**src/rtl/maj_net_sequencer.sv**
```systemverilog
`default_nettype none
// ============================================================================
//  Module      : maj_net_sequencer
//  Description : Programmable network of up to eight 3-input majority nodes.
//                One shared majority unit evaluates one node per cycle over
//                a captured 7-bit input vector. The last node's value is
//                presented through a valid/ready result handshake.
//  Revision    : 1.0 - initial release
// ============================================================================
module maj_net_sequencer #(
  parameter int N_NODES = 8
) (
  input  logic        clk,
  input  logic        rst_n,
  // configuration port
  input  logic        cfg_we,
  input  logic [3:0]  cfg_addr,
  input  logic [14:0] cfg_data,
  output logic        cfg_err,
  // input vector handshake
  input  logic        in_valid,
  output logic        in_ready,
  input  logic [6:0]  x,
  // result handshake
  output logic        out_valid,
  input  logic        out_ready,
  output logic        out,
  output logic        busy
);

  // --------------------------------------------------------------------------
  // Constants
  // --------------------------------------------------------------------------
  localparam logic [1:0] c_st_idle = 2'd0;
  localparam logic [1:0] c_st_eval = 2'd1;
  localparam logic [1:0] c_st_hold = 2'd2;

  // Code 7 on all three operands with no inversion: the node evaluates to 0.
  localparam logic [14:0] c_entry_rst = {1'b0, 4'd7, 1'b0, 4'd7, 1'b0, 4'd7};

  // Highest valid configuration address (length register).
  localparam logic [3:0] c_addr_len = 4'd8;

  // --------------------------------------------------------------------------
  // State
  // --------------------------------------------------------------------------
  logic [1:0]  r_state;
  logic [2:0]  r_ptr;
  logic [2:0]  r_len;
  logic [6:0]  r_x;
  logic [N_NODES-1:0] r_node;
  logic        r_out;
  logic        r_cfg_err;
  logic [14:0] r_cfg [N_NODES];

  // --------------------------------------------------------------------------
  // Combinational datapath
  // --------------------------------------------------------------------------
  logic        w_idle;
  logic        w_accept;
  logic        w_cfg_ok;
  logic        w_cfg_bad;
  logic [14:0] w_entry;
  logic [7:0]  w_xext;
  logic        w_a;
  logic        w_b;
  logic        w_c;
  logic        w_maj;
  logic        w_last;

  // Operand select: codes 0-6 pick an input bit, 7 picks the zero that pads
  // the extended input vector, 8-15 pick a node result. Inversion is an XOR.
  function automatic logic f_operand(input logic [3:0] sel,
                                     input logic       inv,
                                     input logic [7:0] xv,
                                     input logic [7:0] wv);
    logic v;
    if (sel[3]) begin
      v = wv[sel[2:0]];
    end else begin
      v = xv[sel[2:0]];
    end
    return v ^ inv;
  endfunction

  assign w_idle    = (r_state == c_st_idle);
  assign w_accept  = w_idle && in_valid;
  // Writes are only legal while idle and only to the node table or length.
  assign w_cfg_ok  = cfg_we && w_idle && (cfg_addr <= c_addr_len);
  assign w_cfg_bad = cfg_we && !w_cfg_ok;

  assign w_entry = r_cfg[r_ptr];
  assign w_xext  = {1'b0, r_x};
  assign w_last  = (r_ptr == r_len);

  // Decode the current node entry and feed the single shared majority unit.
  always_comb begin
    w_a   = f_operand(w_entry[3:0],   w_entry[4],  w_xext, r_node);
    w_b   = f_operand(w_entry[8:5],   w_entry[9],  w_xext, r_node);
    w_c   = f_operand(w_entry[13:10], w_entry[14], w_xext, r_node);
    w_maj = (w_a & w_b) | (w_a & w_c) | (w_b & w_c);
  end

  // --------------------------------------------------------------------------
  // Configuration storage
  // --------------------------------------------------------------------------
  // Node table and length register; rejected writes raise a one-cycle error.
  // A write coinciding with an accept lands at the same edge, so the
  // evaluation that follows already sees the new program.
  always_ff @(posedge clk) begin
    if (!rst_n) begin
      for (int i = 0; i < N_NODES; i++) begin
        r_cfg[i] <= c_entry_rst;
      end
      r_len     <= 3'd0;
      r_cfg_err <= 1'b0;
    end else begin
      r_cfg_err <= w_cfg_bad;
      if (w_cfg_ok) begin
        if (cfg_addr[3]) begin
          r_len <= cfg_data[2:0];
        end else begin
          r_cfg[cfg_addr[2:0]] <= cfg_data;
        end
      end
    end
  end

  // --------------------------------------------------------------------------
  // Sequencer FSM and node result register
  // --------------------------------------------------------------------------
  // IDLE captures a vector and clears all node results (so forward and self
  // references read 0), EVAL computes one node per cycle, HOLD presents out.
  always_ff @(posedge clk) begin
    if (!rst_n) begin
      r_state <= c_st_idle;
      r_ptr   <= 3'd0;
      r_x     <= 7'd0;
      r_node  <= '0;
      r_out   <= 1'b0;
    end else begin
      case (r_state)
        c_st_idle: begin
          if (w_accept) begin
            r_x     <= x;
            r_node  <= '0;
            r_ptr   <= 3'd0;
            r_state <= c_st_eval;
          end
        end
        c_st_eval: begin
          r_node[r_ptr] <= w_maj;
          if (w_last) begin
            r_out   <= w_maj;
            r_state <= c_st_hold;
          end else begin
            r_ptr <= r_ptr + 3'd1;
          end
        end
        c_st_hold: begin
          if (out_ready) begin
            r_state <= c_st_idle;
          end
        end
        default: begin
          r_state <= c_st_idle;
        end
      endcase
    end
  end

  // --------------------------------------------------------------------------
  // Outputs
  // --------------------------------------------------------------------------
  assign in_ready  = w_idle;
  assign out_valid = (r_state == c_st_hold);
  assign busy      = !w_idle;
  assign out       = r_out;
  assign cfg_err   = r_cfg_err;

endmodule
`default_nettype wire
```
**config.mk**
```make
export PLATFORM = asap7
export DESIGN_NAME = maj_net_sequencer
export DESIGN_NICKNAME = d
export VERILOG_FILES = /design/src/rtl/maj_net_sequencer.sv
export SDC_FILE = /design/constraint.sdc
export NUM_CORES = 1
export LEC_CHECK = 0
export ABC_AREA = 1
export BUFFER_PORTS_ARGS = -buffer_cell BUFx4_ASAP7_75t_R
export CORE_UTILIZATION = 47
export CORNER = TC
export CTS_BUF_LIST = BUFx4_ASAP7_75t_R BUFx8_ASAP7_75t_R
export CTS_CLUSTER_SIZE = 24
export DETAILED_ROUTE_END_ITERATION = 10
export PLACE_DENSITY = 0.68
export SLEW_MARGIN = 5
export SYNTH_ARGS = -nofsm -noshare
export SYNTH_HDL_FRONTEND = slang
export SYNTH_SLANG_ARGS = --single-unit
```
**constraint.sdc**
```tcl
# times in ps, capacitances in fF
create_clock -name clk -period 325 [get_ports clk]
set_input_delay 16.25 -clock clk [delete_from_list [all_inputs] [get_ports clk]]
set_output_delay 16.25 -clock clk [all_outputs]
set_load 2 [all_outputs]
```
==> impl_table.tex, run 1 <==
\begin{tabular}{lr}
\hline
Metric & Value \\
\hline
\multicolumn{2}{l}{\textbf{Clock network}} \\
\quad Number of CTS-inserted buffers & 17 \\
\quad Maximum buffer depth of the clock tree & 2 \\
\quad Maximum level of the CTS H-tree & 4 \\
\quad Clk root buf & BUFx4 \\
\quad Clk Latency, worst-skew pair & around 82 ps \\
\quad Clock input transition at the sequential cells of the worst setup and hold paths & around 18 ps \\
\quad TritonCTS clock tree & built \\
\quad Number of sinks driven by the clock tree & between 100 and 150 \\
\multicolumn{2}{l}{\textbf{Cells and area}} \\
\quad Layout overhead on the synthesized area & 22.3\% \\
\quad Filler cells & about 1300 \\
\quad \# nets final & about 1100 \\
\quad Finished Core Util & about three fifths \\
\quad Fraction of final layout cells with drive strength greater than 1 & around 29\% \\
\quad Post-Layout Inst Area & around 150 µm² \\
\quad Antenna cell count & 0 \\
\multicolumn{2}{l}{\textbf{Critical path}} \\
\quad Arrival time at the worst endpoint & 473 ps \\
\quad Crit path top cell by count & AOI21x1 \\
\quad Buf/Inv on CP & 4 \\
\quad Cell-by-cell trace of the critical path & BUFx16f -> BUFx6f -> AO21x1 -> AO21x1 -> BUFx3 -> AOI21x1 -> AOI21x1 -> AOI21x1 -> INVx1 -> AOI21x1 -> OAI21x1 -> NAND2x1 -> OAI21x1 -> NAND2x2 -> AOI21x1 \\
\quad Type of element capturing the critical path & register \\
\quad Maximum net fanout on the critical path & 18 \\
\quad Critical setup path kind & register to register \\
\quad Worst Setup Start Kind & register \\
\quad Largest stage delay on the critical path & approximately 84 ps \\
\quad Required time at the endpoint of the critical path & roughly 400 ps \\
\quad Slowest cell on the critical path & DFFHQNx3 \\
\quad CP delay by family, top & compound AO/OA/AOI/OAI gates \\
\multicolumn{2}{l}{\textbf{Synth}} \\
\quad Synth area leaders & DFFHQNx1 (36\%), AOI21x1 (12\%), AOI22x1 (9.8\%) \\
\quad Fraction of the yosys area taken by sequential cells & between 30\% and 40\% \\
\quad Count of distinct cell types in the synthesized netlist & 33 \\
\quad \#FFs+latches synth & around 150 \\
\quad Synth Instances & around 900 \\
\quad Net count after synthesis & around 950 \\
\quad Post-synth top area share & roughly 36\% \\
\quad Synth Cell Area & approximately 120 µm² \\
\quad Average instance area after synthesis & around 0.13 µm² \\
\quad Asr flop ratio synth & 0\% \\
\quad Yosys synthesis warning count & 1 \\
\quad Predominant post-synthesis flop cell & DFFHQNx1 \\
\quad Yosys top cell by area & DFFHQNx1 \\
\quad Top cells by instance count after synthesis & DFFHQNx1 (148), INVx1 (142), AOI21x1 (123), OAI21x1 (81), AOI22x1 (80) \\
\quad Most frequently used cell type in the post-synthesis netlist & DFFHQNx1 \\
\multicolumn{2}{l}{\textbf{Die}} \\
\quad Starting utilization of the core area & 47.9\% \\
\quad Floorplan Core Area & approximately 250 µm² \\
\quad Die outline height & about 18 µm \\
\quad DIE WIDTH & around 18 µm \\
\quad Total Die Area & roughly 320 µm² \\
\quad FP Rows & 58 \\
\quad Top-Level Pins & 36 \\
\multicolumn{2}{l}{\textbf{Route}} \\
\quad Routed via count divided by cell count & 7.16 \\
\quad Routed len/inst & 2.19 µm \\
\quad Vias & between 8000 and 9000 \\
\quad Number of optimization iterations in the first detailed-route pass & 3 \\
\quad Initial DRC count & approximately 110 \\
\quad Post-route ant nets & 0 \\
\quad Total DRC errors in the routed layout & 0 \\
\quad Total length of routed wires & 2690 µm \\
\multicolumn{2}{l}{\textbf{Global route}} \\
\quad Global-route wire length before repair & about 4200 µm \\
\quad Largest net degree at the start of global routing & 24 \\
\quad Number of global-route vias before repair & 8000 \\
\quad Grt total ovfl & 0 \\
\quad All-Layer GR Usage & 10.4\% \\
\multicolumn{2}{l}{\textbf{Timing}} \\
\quad Post-layout worst setup margin & -75.0 ps \\
\quad Finish-stage setup viols & 9 \\
\quad Relative slew slack & around 66\% \\
\quad Tmin final & between 400 and 500 ps \\
\quad Setup Total Neg Slack & -662 ps \\
\quad Final Hold Fails & 0 \\
\quad Maximum clock frequency & around 2500 MHz \\
\quad Worst clock skew & approximately 6.3 ps \\
\quad Ratio of final minimum period to clock period & 123\% \\
\quad Unrepaired setup endpoints after global routing & yes \\
\quad Worst Tran Pin Value & roughly 110 ps \\
\quad Final Slew Violations & 0 \\
\multicolumn{2}{l}{\textbf{Pwr}} \\
\quad PD cells & 9100 nW/µm² \\
\quad IR Drop Worst-Case VDD & 3710 µV \\
\quad Leakage dissipation & roughly 150 nW \\
\quad Tot Pwr & between 1 and 1.5 mW \\
\multicolumn{2}{l}{\textbf{Placed design}} \\
\quad Count of buffers from port buffering & 35 \\
\quad Global placement routability congestion & 0.575 \\
\quad Placed cell areas & $\sim$140 µm² \\
\quad DPL Wire Length & 1900 µm \\
\multicolumn{2}{l}{\textbf{Run}} \\
\quad Count of maximum capacitance violations & 0 \\
\multicolumn{2}{l}{\textbf{Run status}} \\
\quad Result of the run & finished with violations \\
\quad Violations in the final reports & negative setup slack \\
\multicolumn{2}{l}{\textbf{Hold path}} \\
\quad Min-Delay Path Class & input pin to register \\
\hline
\end{tabular}
-- flip-flops by register name, summed over array words and instances (netlist names), named ones only --
name and cells:
r_node 8, r_x 7, r_cfg 120, r_state 2
r_ptr 3, out 1, cfg_err 1, r_len 3
-- path summary, 6_finish.rpt --
kind                                    from      endpoint  slack [ps]  depth (start not counted)
worst max-delay path                register     r_node[0]         -75                         15
worst min-delay path                   rst_n    r_state[0]           4                          4
worst max register to register      register     r_node[0]         -75                         15
worst min register to register  r_cfg[7][12]  r_cfg[7][12]          52                          1
-- where the power goes --
part	internal, mW	switching (mW)	leakage (nW)	total, mW
sequential	0.557	0.0136	32.1	0.570
clock	0.198	0.238	5.79	0.436
combinational	0.137	0.183	112	0.320
-- layer usage --
layer / vias up / routed length (µm) / GRT usage, %
M5: 0 / 45 / 2.03
M1: 3542 / - / -
M3: 382 / 1380 / 21.6
M4: 66 / 192 / 1.58
M6: 0 / 0 / 0
M2: 4830 / 1070 / 25.0
M7: - / 0 / 0
-- worst register-to-register path: stages, from the launching register on --
cell and delay [ps]:
DFFHQNx3 84, BUFx16f 35, BUFx6f 29, AO21x1 23
AO21x1 26, BUFx3 20, AOI21x1 12, AOI21x1 18
AOI21x1 23, INVx1 13, AOI21x1 14, OAI21x1 12
NAND2x1 16, OAI21x1 25, NAND2x2 28, AOI21x1 15
-- metrics by stage --
| step | std cells | worst slack (ps) | hold slack (ps) |
|---|---|---|---|
| detailed placement | 1165 | -73.2 | 45.3 |
| global route | 1231 | -91.8 | 1.11 |
| finish | 1231 | -75.0 | 4.48 |
| CTS | 1231 | -73.3 | 1.81 |
| floorplan | 917 | -48.9 | 18.8 |
| global placement | 1165 | -71.6 | 45.3 |
-- cells by family (layout without fill, tap and decap cells) --
| family | after synthesis | in the layout | share of synthesized area [%] |
|---|---|---|---|
| AND/OR/NAND/NOR | 157 | 158 | 12.4 |
| flip-flops | 148 | 148 | 36.2 |
| AO/OA/AOI/OAI | 415 | 415 | 41.8 |
| XOR/XNOR | 3 | 3 | 0.404 |
| buffers and inverters | 194 | 391 | 9.16 |
-- area by class of cell --
type / instances / area, µm² / area share, %
multi-input cells: 576 / 65.7 / 45.1
flip-flops and latches: 148 / 43.2 / 29.6
inverters: 146 / 6.56 / 4.50
clock inverters: 14 / 2.27 / 1.56
clock buffers: 17 / 2.90 / 1.99
repair buffers: 214 / 21.7 / 14.9
well taps: 116 / 3.38 / 2.32
-- cell usage in the layout, fill, tap and decap left out, drive strengths merged --
master / netlist / routed
OR4: 1 / 1
AO21: 55 / 55
XOR2: 1 / 1
AOI22: 80 / 80
AOI211: 1 / 1
OAI22: 1 / 1
OA22: 3 / 3
CKINVDC: 0 / 4
NOR2: 44 / 44
OR2: 5 / 5
DFFHQN: 148 / 148
AND2: 13 / 13
AND3: 25 / 25
XNOR2: 2 / 2
OA21: 12 / 12
AOI21: 123 / 123
AND4: 1 / 1
NAND3: 4 / 4
NOR3: 2 / 2
OR3: 8 / 8
OAI21: 81 / 81
OA211: 11 / 11
INV: 146 / 156
NAND2: 54 / 55
AO22: 48 / 48
BUF: 48 / 231
-- timing repair --
| item | in CTS | in global routing |
|---|---|---|
| endpoints found under the hold margin | 89 | 0 |
| pin swaps | 2 | 3 |
| resized for setup | 13 | 10 |
| gates cloned | 2 | 0 |
| setup buffers | 3 | 0 |
| endpoints found under the setup margin | 9 | 9 |
| hold buffers | 30 | 0 |
Note: power is estimated with default switching activity, not from simulation.
==> inputs of run 2 (changes only) <==
--- a/config.mk
+++ b/config.mk
@@ -5,11 +5,11 @@
 export SDC_FILE = /design/constraint.sdc
 export NUM_CORES = 1
 export LEC_CHECK = 0
-export ABC_AREA = 1
 export BUFFER_PORTS_ARGS = -buffer_cell BUFx4_ASAP7_75t_R
 export CORE_UTILIZATION = 47
 export CORNER = TC
 export CTS_BUF_LIST = BUFx4_ASAP7_75t_R BUFx8_ASAP7_75t_R
+export CTS_CLUSTER_DIAMETER = 5
 export CTS_CLUSTER_SIZE = 24
 export DETAILED_ROUTE_END_ITERATION = 10
 export PLACE_DENSITY = 0.68
==> constraint.sdc (replaced) <==
# times in ps, capacitances in fF
create_clock -name clk -period 325 [get_ports clk]
set_input_delay 16.25 -clock clk [delete_from_list [all_inputs] [get_ports clk]]
set_output_delay 16.25 -clock clk [all_outputs]
set_load 10 [all_outputs]
==> run 2 against run 1 <==
  * Sequential share of layout area up 1.6 points
  * Synthesized cell count rose by 10%
  * The run still ends with negative setup slack unresolved
  * Total power fell by 12%
  * Clock skew up 0.69 ps
  * Largest cell class unchanged
  * Largest power group unchanged
  * Combinational power fell by 52%
  * Critical endpoint is now r_node[6]
  * Global-route usage decreased by 0.31 points
  * Count of clock-buffer cells in the layout grew 2
  * Maximum frequency fell by 10%
  * Die area is 0.16% lower
  * Core utilization is 3.1 points lower
  * Via count up 3.9%
==> impl_table.tex, run 2 <==
\begin{tabular}{lr}
\hline
Metric & Value \\
\hline
\multicolumn{2}{l}{\textbf{Timing}} \\
\quad Post-layout worst setup margin & -122 ps \\
\quad Unrepaired setup endpoints after global routing & yes \\
\quad Final Hold Fails & 0 \\
\quad Worst clock skew & 6.95 ps \\
\quad Tmin final & between 400 and 500 ps \\
\quad Worst Tran Pin Value & $\sim$210 ps \\
\quad Finish-stage setup viols & 9 \\
\quad Maximum clock frequency & between 2000 and 2500 MHz \\
\quad Ratio of final minimum period to clock period & 138\% \\
\quad Final Slew Violations & 0 \\
\quad Worst hold slack across all endpoints & slightly above 6 ps \\
\quad Relative slew slack & 33.8\% \\
\multicolumn{2}{l}{\textbf{Synth}} \\
\quad Fraction of the yosys area taken by sequential cells & 36.3\% \\
\quad \#FFs+latches synth & $\sim$150 \\
\quad Yosys synthesis warning count & 1 \\
\quad Post-synth top area share & 36.3\% \\
\quad Synth area leaders & DFFHQNx1 (36\%), AND3x1 (10\%), OA21x2 (7.6\%) \\
\quad Predominant post-synthesis flop cell & DFFHQNx1 \\
\quad Count of distinct cell types in the synthesized netlist & 43 \\
\quad Asr flop ratio synth & 0\% \\
\quad Synth Instances & around 1000 \\
\quad Average instance area after synthesis & roughly 0.12 µm² \\
\quad Most frequently used cell type in the post-synthesis netlist & INVx1 \\
\quad Top cells by instance count after synthesis & INVx1 (167), DFFHQNx1 (148), AND3x1 (138), NAND2x1 (93), OA21x2 (88) \\
\quad Synth Cell Area & between 100 and 150 µm² \\
\quad Yosys top cell by area & DFFHQNx1 \\
\quad Net count after synthesis & roughly 1000 \\
\multicolumn{2}{l}{\textbf{Route}} \\
\quad Routed len/inst & between 2 and 2.5 µm \\
\quad Initial DRC count & 210 \\
\quad Total DRC errors in the routed layout & 0 \\
\quad Total length of routed wires & around 2700 µm \\
\quad Post-route ant nets & 0 \\
\quad Wire length on M3 & approximately 1300 µm \\
\quad M4 wire length & 228 µm \\
\quad Vias & 9163 \\
\quad Number of optimization iterations in the first detailed-route pass & 4 \\
\quad Routed via count divided by cell count & between 7 and 8 \\
\quad Wire length on M2 & about 1100 µm \\
\multicolumn{2}{l}{\textbf{Clock network}} \\
\quad Clk Latency, worst-skew pair & slightly above 80 ps \\
\quad Maximum buffer depth of the clock tree & 2 \\
\quad Number of sinks driven by the clock tree & roughly 150 \\
\quad TritonCTS clock tree & built \\
\quad Number of CTS-inserted buffers & 17 \\
\quad Clk root buf & BUFx4 \\
\quad Clock input transition at the sequential cells of the worst setup and hold paths & 19 ps \\
\quad Maximum level of the CTS H-tree & 4 \\
\multicolumn{2}{l}{\textbf{Hold path}} \\
\quad Worst hold start & cfg\_addr[3] \\
\quad Hold path cells & 4 \\
\quad Min-Delay Path Class & input pin to register \\
\quad Worst-case hold path end point & cfg\_err \\
\multicolumn{2}{l}{\textbf{Critical path}} \\
\quad Maximum net fanout on the critical path & 8 \\
\quad CP delay by family, top & compound AO/OA/AOI/OAI gates \\
\quad Largest stage delay on the critical path & around 82 ps \\
\quad Cell-by-cell trace of the critical path & BUFx4 -> OA211x2 -> AO21x2 -> OR5x1 -> AND4x1 -> OR4x1 -> OA31x2 -> XNOR2x1 -> OR2x2 -> OA222x2 \\
\quad Required time at the endpoint of the critical path & around 400 ps \\
\quad Type of element capturing the critical path & register \\
\quad Critical setup path kind & register to register \\
\quad Reg2reg end & r\_node[6] \\
\quad Worst Setup Start Kind & register \\
\quad Slowest cell on the critical path & DFFHQNx3 \\
\quad Buf/Inv on CP & 1 \\
\quad FF-to-FF path depth & 10 \\
\quad Arrival time at the worst endpoint & 513 ps \\
\quad Register-to-register setup slack & -122 ps \\
\multicolumn{2}{l}{\textbf{Die}} \\
\quad Floorplan Core Area & 249 µm² \\
\quad Total Die Area & 321 µm² \\
\quad Top-Level Pins & 36 \\
\quad FP Rows & just under 60 \\
\quad DIE WIDTH & roughly 18 µm \\
\quad Starting utilization of the core area & 47.8\% \\
\quad Die outline height & 17.9 µm \\
\multicolumn{2}{l}{\textbf{Cells and area}} \\
\quad Layout overhead on the synthesized area & 16.1\% \\
\quad Flip-flop count of the largest register after layout & 120 \\
\quad \# nets final & roughly 1200 \\
\quad Count of placed standard cells in the final layout, fillers left out & approximately 1300 \\
\quad Commonest non-fill, non-tap cell in the layout & INVx1 \\
\quad Commonest cells after routing, fill and taps aside & INVx1 (166), DFFHQNx1 (147), AND3x1 (138) \\
\quad Register name with the most flops & r\_cfg \\
\quad Largest registers & r\_cfg: 120 flops, r\_node: 8 flops, r\_x: 7 flops \\
\quad Fraction of final layout cells with drive strength greater than 1 & between 30\% and 40\% \\
\quad Antenna cell count & 0 \\
\quad Filler cells & around 1300 \\
\multicolumn{2}{l}{\textbf{Run status}} \\
\quad Result of the run & finished with violations \\
\quad Violations in the final reports & negative setup slack \\
\multicolumn{2}{l}{\textbf{Placed design}} \\
\quad DPL Wire Length & between 1500 and 2000 µm \\
\quad Global placement routability congestion & just under 0.6 \\
\quad Count of buffers from port buffering & 35 \\
\quad Total instance count after detailed placement & $\sim$1200 \\
\quad Worst setup timing slack at the placement stage & -117 ps \\
\multicolumn{2}{l}{\textbf{Global route}} \\
\quad Number of global-route vias before repair & approximately 8100 \\
\quad All-Layer GR Usage & between 10 and 15\% \\
\quad Grt total ovfl & 0 \\
\quad Largest net degree at the start of global routing & 69 \\
\quad Global-route wire length before repair & a little over 4000 µm \\
\multicolumn{2}{l}{\textbf{Pwr}} \\
\quad Leakage dissipation & around 150 nW \\
\quad IR Drop Worst-Case VDD & 3230 µV \\
\quad PD cells & approximately 8500 nW/µm² \\
\multicolumn{2}{l}{\textbf{Run}} \\
\quad Count of maximum capacitance violations & 0 \\
\hline
\end{tabular}
## run 2: per-stage QoR
step,total power [mW],util (%),cell area (µm²),setup TNS [ps]
detailed placement,0.717,51.0,127,-1018
global route,1.20,55.5,138,-1162
global placement,0.716,51.0,127,-997
floorplan,0.687,-,119,-793
finish,1.17,55.5,138,-1074
CTS,1.17,55.5,138,-1018
## run 2: worst max path at each step
| stage | startpoint | to | slack [ps] | cells past startpoint |
|---|---|---|---|---|
| 3_3_place_gp | register | r_node[2] | -115 | 11 |
| 6_report | register | r_node[6] | -122 | 10 |
| 2_1_floorplan | register | r_node[0] | -91 | 12 |
| 5_1_grt | register | r_node[6] | -131 | 10 |
| 4_1_cts | register | r_node[4] | -115 | 10 |
| 3_5_place_dp | register | r_node[4] | -117 | 11 |
## run 2: final cells by class
cell class | count | area [µm²] | area share [%]
multi-input combinational | 626 | 62.3 | 45.1
sequential | 148 | 43.2 | 31.3
timing repair buffer | 177 | 16.1 | 11.7
inverter | 170 | 7.64 | 5.53
tap | 116 | 3.38 | 2.45
clock buffer | 19 | 3.25 | 2.35
clock inverter | 13 | 2.23 | 1.62
## run 2: tightest hold or removal path, delay by kind of cell
kind                   cells  cell delay (ps)
and+or+nand+nor            1               17
AOI/OAI and AO/OA          1               22
buffers and inverters      2               44
## run 2: cells by family (layout without fill, tap and decap cells)
kind of cell    count (synthesis)  count (layout)  synth area share [%]
simple gates                  343             343                  25.7
fa+ha+maj                       1               1                 0.110
xor+xnor                        6               6                 0.834
buf+inv                       238             379                  11.7
compound gates                276             276                  25.4
flops                         148             148                  36.3
## run 2: timing repair
action / in CTS / in global routing
cloned: 3 / 1
endpoints found under the hold margin: 132 / 9
setup buffers: 9 / 0
hold buffers: 52 / 2
setup endpoints to repair: 9 / 9
resized for setup: 21 / 4
pin swaps: 14 / 15
## run 2: report_power, final
group | switching, mW | total (mW) | leakage (nW) | internal [mW]
registers | 0.00880 | 0.561 | 32.1 | 0.552
logic | 0.0811 | 0.153 | 113 | 0.0717
clock network | 0.238 | 0.455 | 6.17 | 0.217
total | 0.328 | 1.17 | 152 | 0.841
## run 2: metal layers
| metal | track usage, % | vias up | part of all wire (%) |
|---|---|---|---|
| M1 | - | 3681 | - |
| M2 | 24.7 | 4937 | 41 |
| M3 | 20.1 | 484 | 49 |
| M4 | 1.92 | 61 | 8.5 |
| M5 | 2.21 | 0 | 2.1 |
| M6 | 0 | 0 | 0 |
| M7 | 0 | - | 0 |
==> inputs of run 3 (changes only) <==
--- a/config.mk
+++ b/config.mk
@@ -12,7 +12,7 @@
 export CTS_CLUSTER_DIAMETER = 5
 export CTS_CLUSTER_SIZE = 24
 export DETAILED_ROUTE_END_ITERATION = 10
-export PLACE_DENSITY = 0.68
+export PLACE_DENSITY = 0.66
 export SLEW_MARGIN = 5
 export SYNTH_ARGS = -nofsm -noshare
 export SYNTH_HDL_FRONTEND = slang
==> constraint.sdc (replaced) <==
# times in ps, capacitances in fF
create_clock -name clk -period 575 [get_ports clk]
set_input_delay 28.75 -clock clk [delete_from_list [all_inputs] [get_ports clk]]
set_output_delay 28.75 -clock clk [all_outputs]
set_load 10 [all_outputs]
==> run 3 against run 2 <==
  * The flow now finishes without violations
  * Sequential power down 43%
  * Flip-flop and latch count unchanged
  * Critical path depth unchanged
  * Clock power down 45%
  * Hold slack worse by 3.6 ps
  * Maximum frequency down 11%
  * Cell area down 7.4%
  * Combinational power down 51%
  * Core utilization down 4.1 points
  * Register-to-register slack better by 200 ps
  * Critical endpoint is now r_node[5]
  * Largest power group unchanged
==> impl_table.tex, run 3 (synthesis gave the netlist of run 2 again) <==
\begin{tabular}{lr}
\hline
Metric & Value \\
\hline
\multicolumn{2}{l}{\textbf{Timing}} \\
\quad Setup Total Neg Slack & 0 ps \\
\quad Maximum clock frequency & $\sim$2000 MHz \\
\quad Relative slew slack & 33.7\% \\
\quad Ratio of final minimum period to clock period & between 80 and 90\% \\
\quad Worst Tran Pin Value & 212 ps \\
\quad Final Slew Violations & 0 \\
\quad Worst hold slack across all endpoints & $\sim$2.6 ps \\
\quad Worst clock skew & between 5 and 6 ps \\
\quad Final Hold Fails & 0 \\
\quad Unrepaired setup endpoints after global routing & no \\
\quad Finish-stage setup viols & 0 \\
\quad Tmin final & around 500 ps \\
\multicolumn{2}{l}{\textbf{Cells and area}} \\
\quad Register Area & around 43 µm² \\
\quad Count of placed standard cells in the final layout, fillers left out & 1175 \\
\quad Layout overhead on the synthesized area & 7.57\% \\
\quad Commonest cells after routing, fill and taps aside & INVx1 (167), DFFHQNx1 (147), AND3x1 (138) \\
\quad Largest registers & r\_cfg: 120 flops, r\_node: 8 flops, r\_x: 7 flops \\
\quad Register name with the most flops & r\_cfg \\
\quad Multi-input combinational cell area & between 60 and 70 µm² \\
\quad Antenna cell count & 0 \\
\quad Flip-flop count of the largest register after layout & between 100 and 150 \\
\quad \# nets final & roughly 1100 \\
\quad Commonest non-fill, non-tap cell in the layout & INVx1 \\
\quad Filler cells & approximately 1300 \\
\quad Fraction of final layout cells with drive strength greater than 1 & 32.1\% \\
\quad Post-Layout Inst Area & around 130 µm² \\
\multicolumn{2}{l}{\textbf{Clock network}} \\
\quad Post-CTS Resized & 0 \\
\quad Maximum buffer depth of the clock tree & 2 \\
\quad Clk Latency, worst-skew pair & 81 ps \\
\quad Clock input transition at the sequential cells of the worst setup and hold paths & 19 ps \\
\quad TritonCTS clock tree & built \\
\quad Number of CTS-inserted buffers & 17 \\
\quad Number of post-CTS setup repair buffers & 0 \\
\quad Maximum level of the CTS H-tree & 4 \\
\quad Clk root buf & BUFx4 \\
\quad Number of sinks driven by the clock tree & 148 \\
\multicolumn{2}{l}{\textbf{Pwr}} \\
\quad Leakage dissipation & $\sim$130 nW \\
\quad Part of the power in registers & around half \\
\quad Tot Pwr & between 600 and 700 µW \\
\quad Cell internal power dissipation & between 400 and 500 µW \\
\quad Net switching power of the design & between 150 and 200 µW \\
\quad PD cells & around 5000 nW/µm² \\
\quad IR Drop Worst-Case VDD & 1740 µV \\
\quad Relative contribution of the clock network to total power & between 30 and 40\% \\
\quad Sw Share & roughly 28\% \\
\quad Logic gate share of total power & roughly an eighth \\
\multicolumn{2}{l}{\textbf{Route}} \\
\quad Routed via count divided by cell count & about 7.5 \\
\quad Initial DRC count & about 290 \\
\quad Wire length on M2 & between 1000 and 1500 µm \\
\quad Wire length on M3 & about 1300 µm \\
\quad Top routing layer used & M5 \\
\quad Vias & 8807 \\
\quad Number of optimization iterations in the first detailed-route pass & 4 \\
\quad Post-route ant nets & 0 \\
\quad M4 wire length & between 150 and 200 µm \\
\quad Total length of routed wires & 2610 µm \\
\quad Total DRC errors in the routed layout & 0 \\
\quad Routed len/inst & approximately 2.2 µm \\
\multicolumn{2}{l}{\textbf{Critical path}} \\
\quad Type of element capturing the critical path & register \\
\quad End point of the critical path & r\_node[5] \\
\quad Maximum net fanout on the critical path & between 70 and 80 \\
\quad Worst Setup Start Kind & register \\
\quad FF-to-FF path depth & 10 \\
\quad Register-to-register setup slack & about 75 ps \\
\quad Required time at the endpoint of the critical path & about 640 ps \\
\quad Critical setup path kind & register to register \\
\quad Reg2reg end & r\_node[5] \\
\quad Arrival time at the worst endpoint & around 570 ps \\
\multicolumn{2}{l}{\textbf{Placed design}} \\
\quad Placed cell areas & 120 µm² \\
\quad Global placement routability congestion & approximately 0.57 \\
\quad Total instance count after detailed placement & about 1100 \\
\quad DPL Wire Length & 1740 µm \\
\quad Count of buffers from port buffering & 35 \\
\multicolumn{2}{l}{\textbf{Hold path}} \\
\quad Min-Delay Path Class & input pin to register \\
\multicolumn{2}{l}{\textbf{Die}} \\
\quad Starting utilization of the core area & 47.8\% \\
\quad Top-Level Pins & 36 \\
\quad FP Rows & between 50 and 60 \\
\quad Total Die Area & between 300 and 400 µm² \\
\quad Floorplan Core Area & roughly 250 µm² \\
\quad DIE WIDTH & 17.9 µm \\
\quad Die outline height & roughly 18 µm \\
\multicolumn{2}{l}{\textbf{Global route}} \\
\quad Largest net degree at the start of global routing & 104 \\
\quad All-Layer GR Usage & approximately a tenth \\
\quad Global-route wire length before repair & around 4000 µm \\
\quad Number of global-route vias before repair & around 7600 \\
\quad Grt total ovfl & 0 \\
\multicolumn{2}{l}{\textbf{Run status}} \\
\quad Result of the run & finished, final reports clean \\
\multicolumn{2}{l}{\textbf{Run}} \\
\quad Count of maximum capacitance violations & 0 \\
\hline
\end{tabular}
[run 3: final cells by class]
class	instances	share of cell area (%)
flip-flops and latches	148	33.8
repair buffers	83	5.73
clock buffers	19	2.49
inverters	170	5.87
multi-input cells	626	48.4
clock inverters	13	1.14
well taps	116	2.65
[run 3: power by group through the flow]
stage	clock network, mW	logic, mW	registers (mW)
2_1_floorplan	0	0.0598	0.327
3_3_place_gp	0	0.0698	0.330
5_1_grt	0.259	0.0785	0.318
3_5_place_dp	0	0.0700	0.329
6_report	0.248	0.0751	0.318
4_1_cts	0.250	0.0742	0.318
[run 3: metrics by stage]
stage | setup WS, ps | utilization, %
detailed placement | 86.1 | 48.3
floorplan | 152 | -
global placement | 89.3 | 48.3
finish | 75.2 | 51.4
CTS | 86.7 | 51.2
global route | 64.3 | 51.4
[run 3: per-layer routing]
metal	track usage (%)	vias up
M1	-	3493
M2	24.6	4849
M3	19.3	417
M4	1.98	48
M5	1.81	0
M6	0	0
M7	0	-
[run 3: timing repair]
| action | CTS | global route |
|---|---|---|
| hold buffers | 35 | 7 |
| setup endpoints to repair | 0 | 0 |
| hold endpoints to repair | 132 | 23 |
[run 3: worst max-delay path, cell delays in order (launching register included)]
cell and delay [ps]:
DFFHQNx3 105, BUFx10 55, OA211x2 52, OR3x1 37, AND2x2 29, AND2x2 21, AO22x1 32, OAI21x1 15
AND4x2 49, AND2x2 30, OA222x2 35
[run 3: how the worst min path moves through the flow]
stage,from,endpoint,slack (ps),cells after the start
floorplan,cfg_we,cfg_err,31,1
global placement,out_ready,r_state[1],64,3
detailed placement,cfg_we,cfg_err,65,2
CTS,cfg_data[3],r_cfg[1][3],0.1,3
global route,cfg_data[4],r_cfg[7][4],0.3,3
finish,cfg_data[10],r_cfg[3][10],3,3
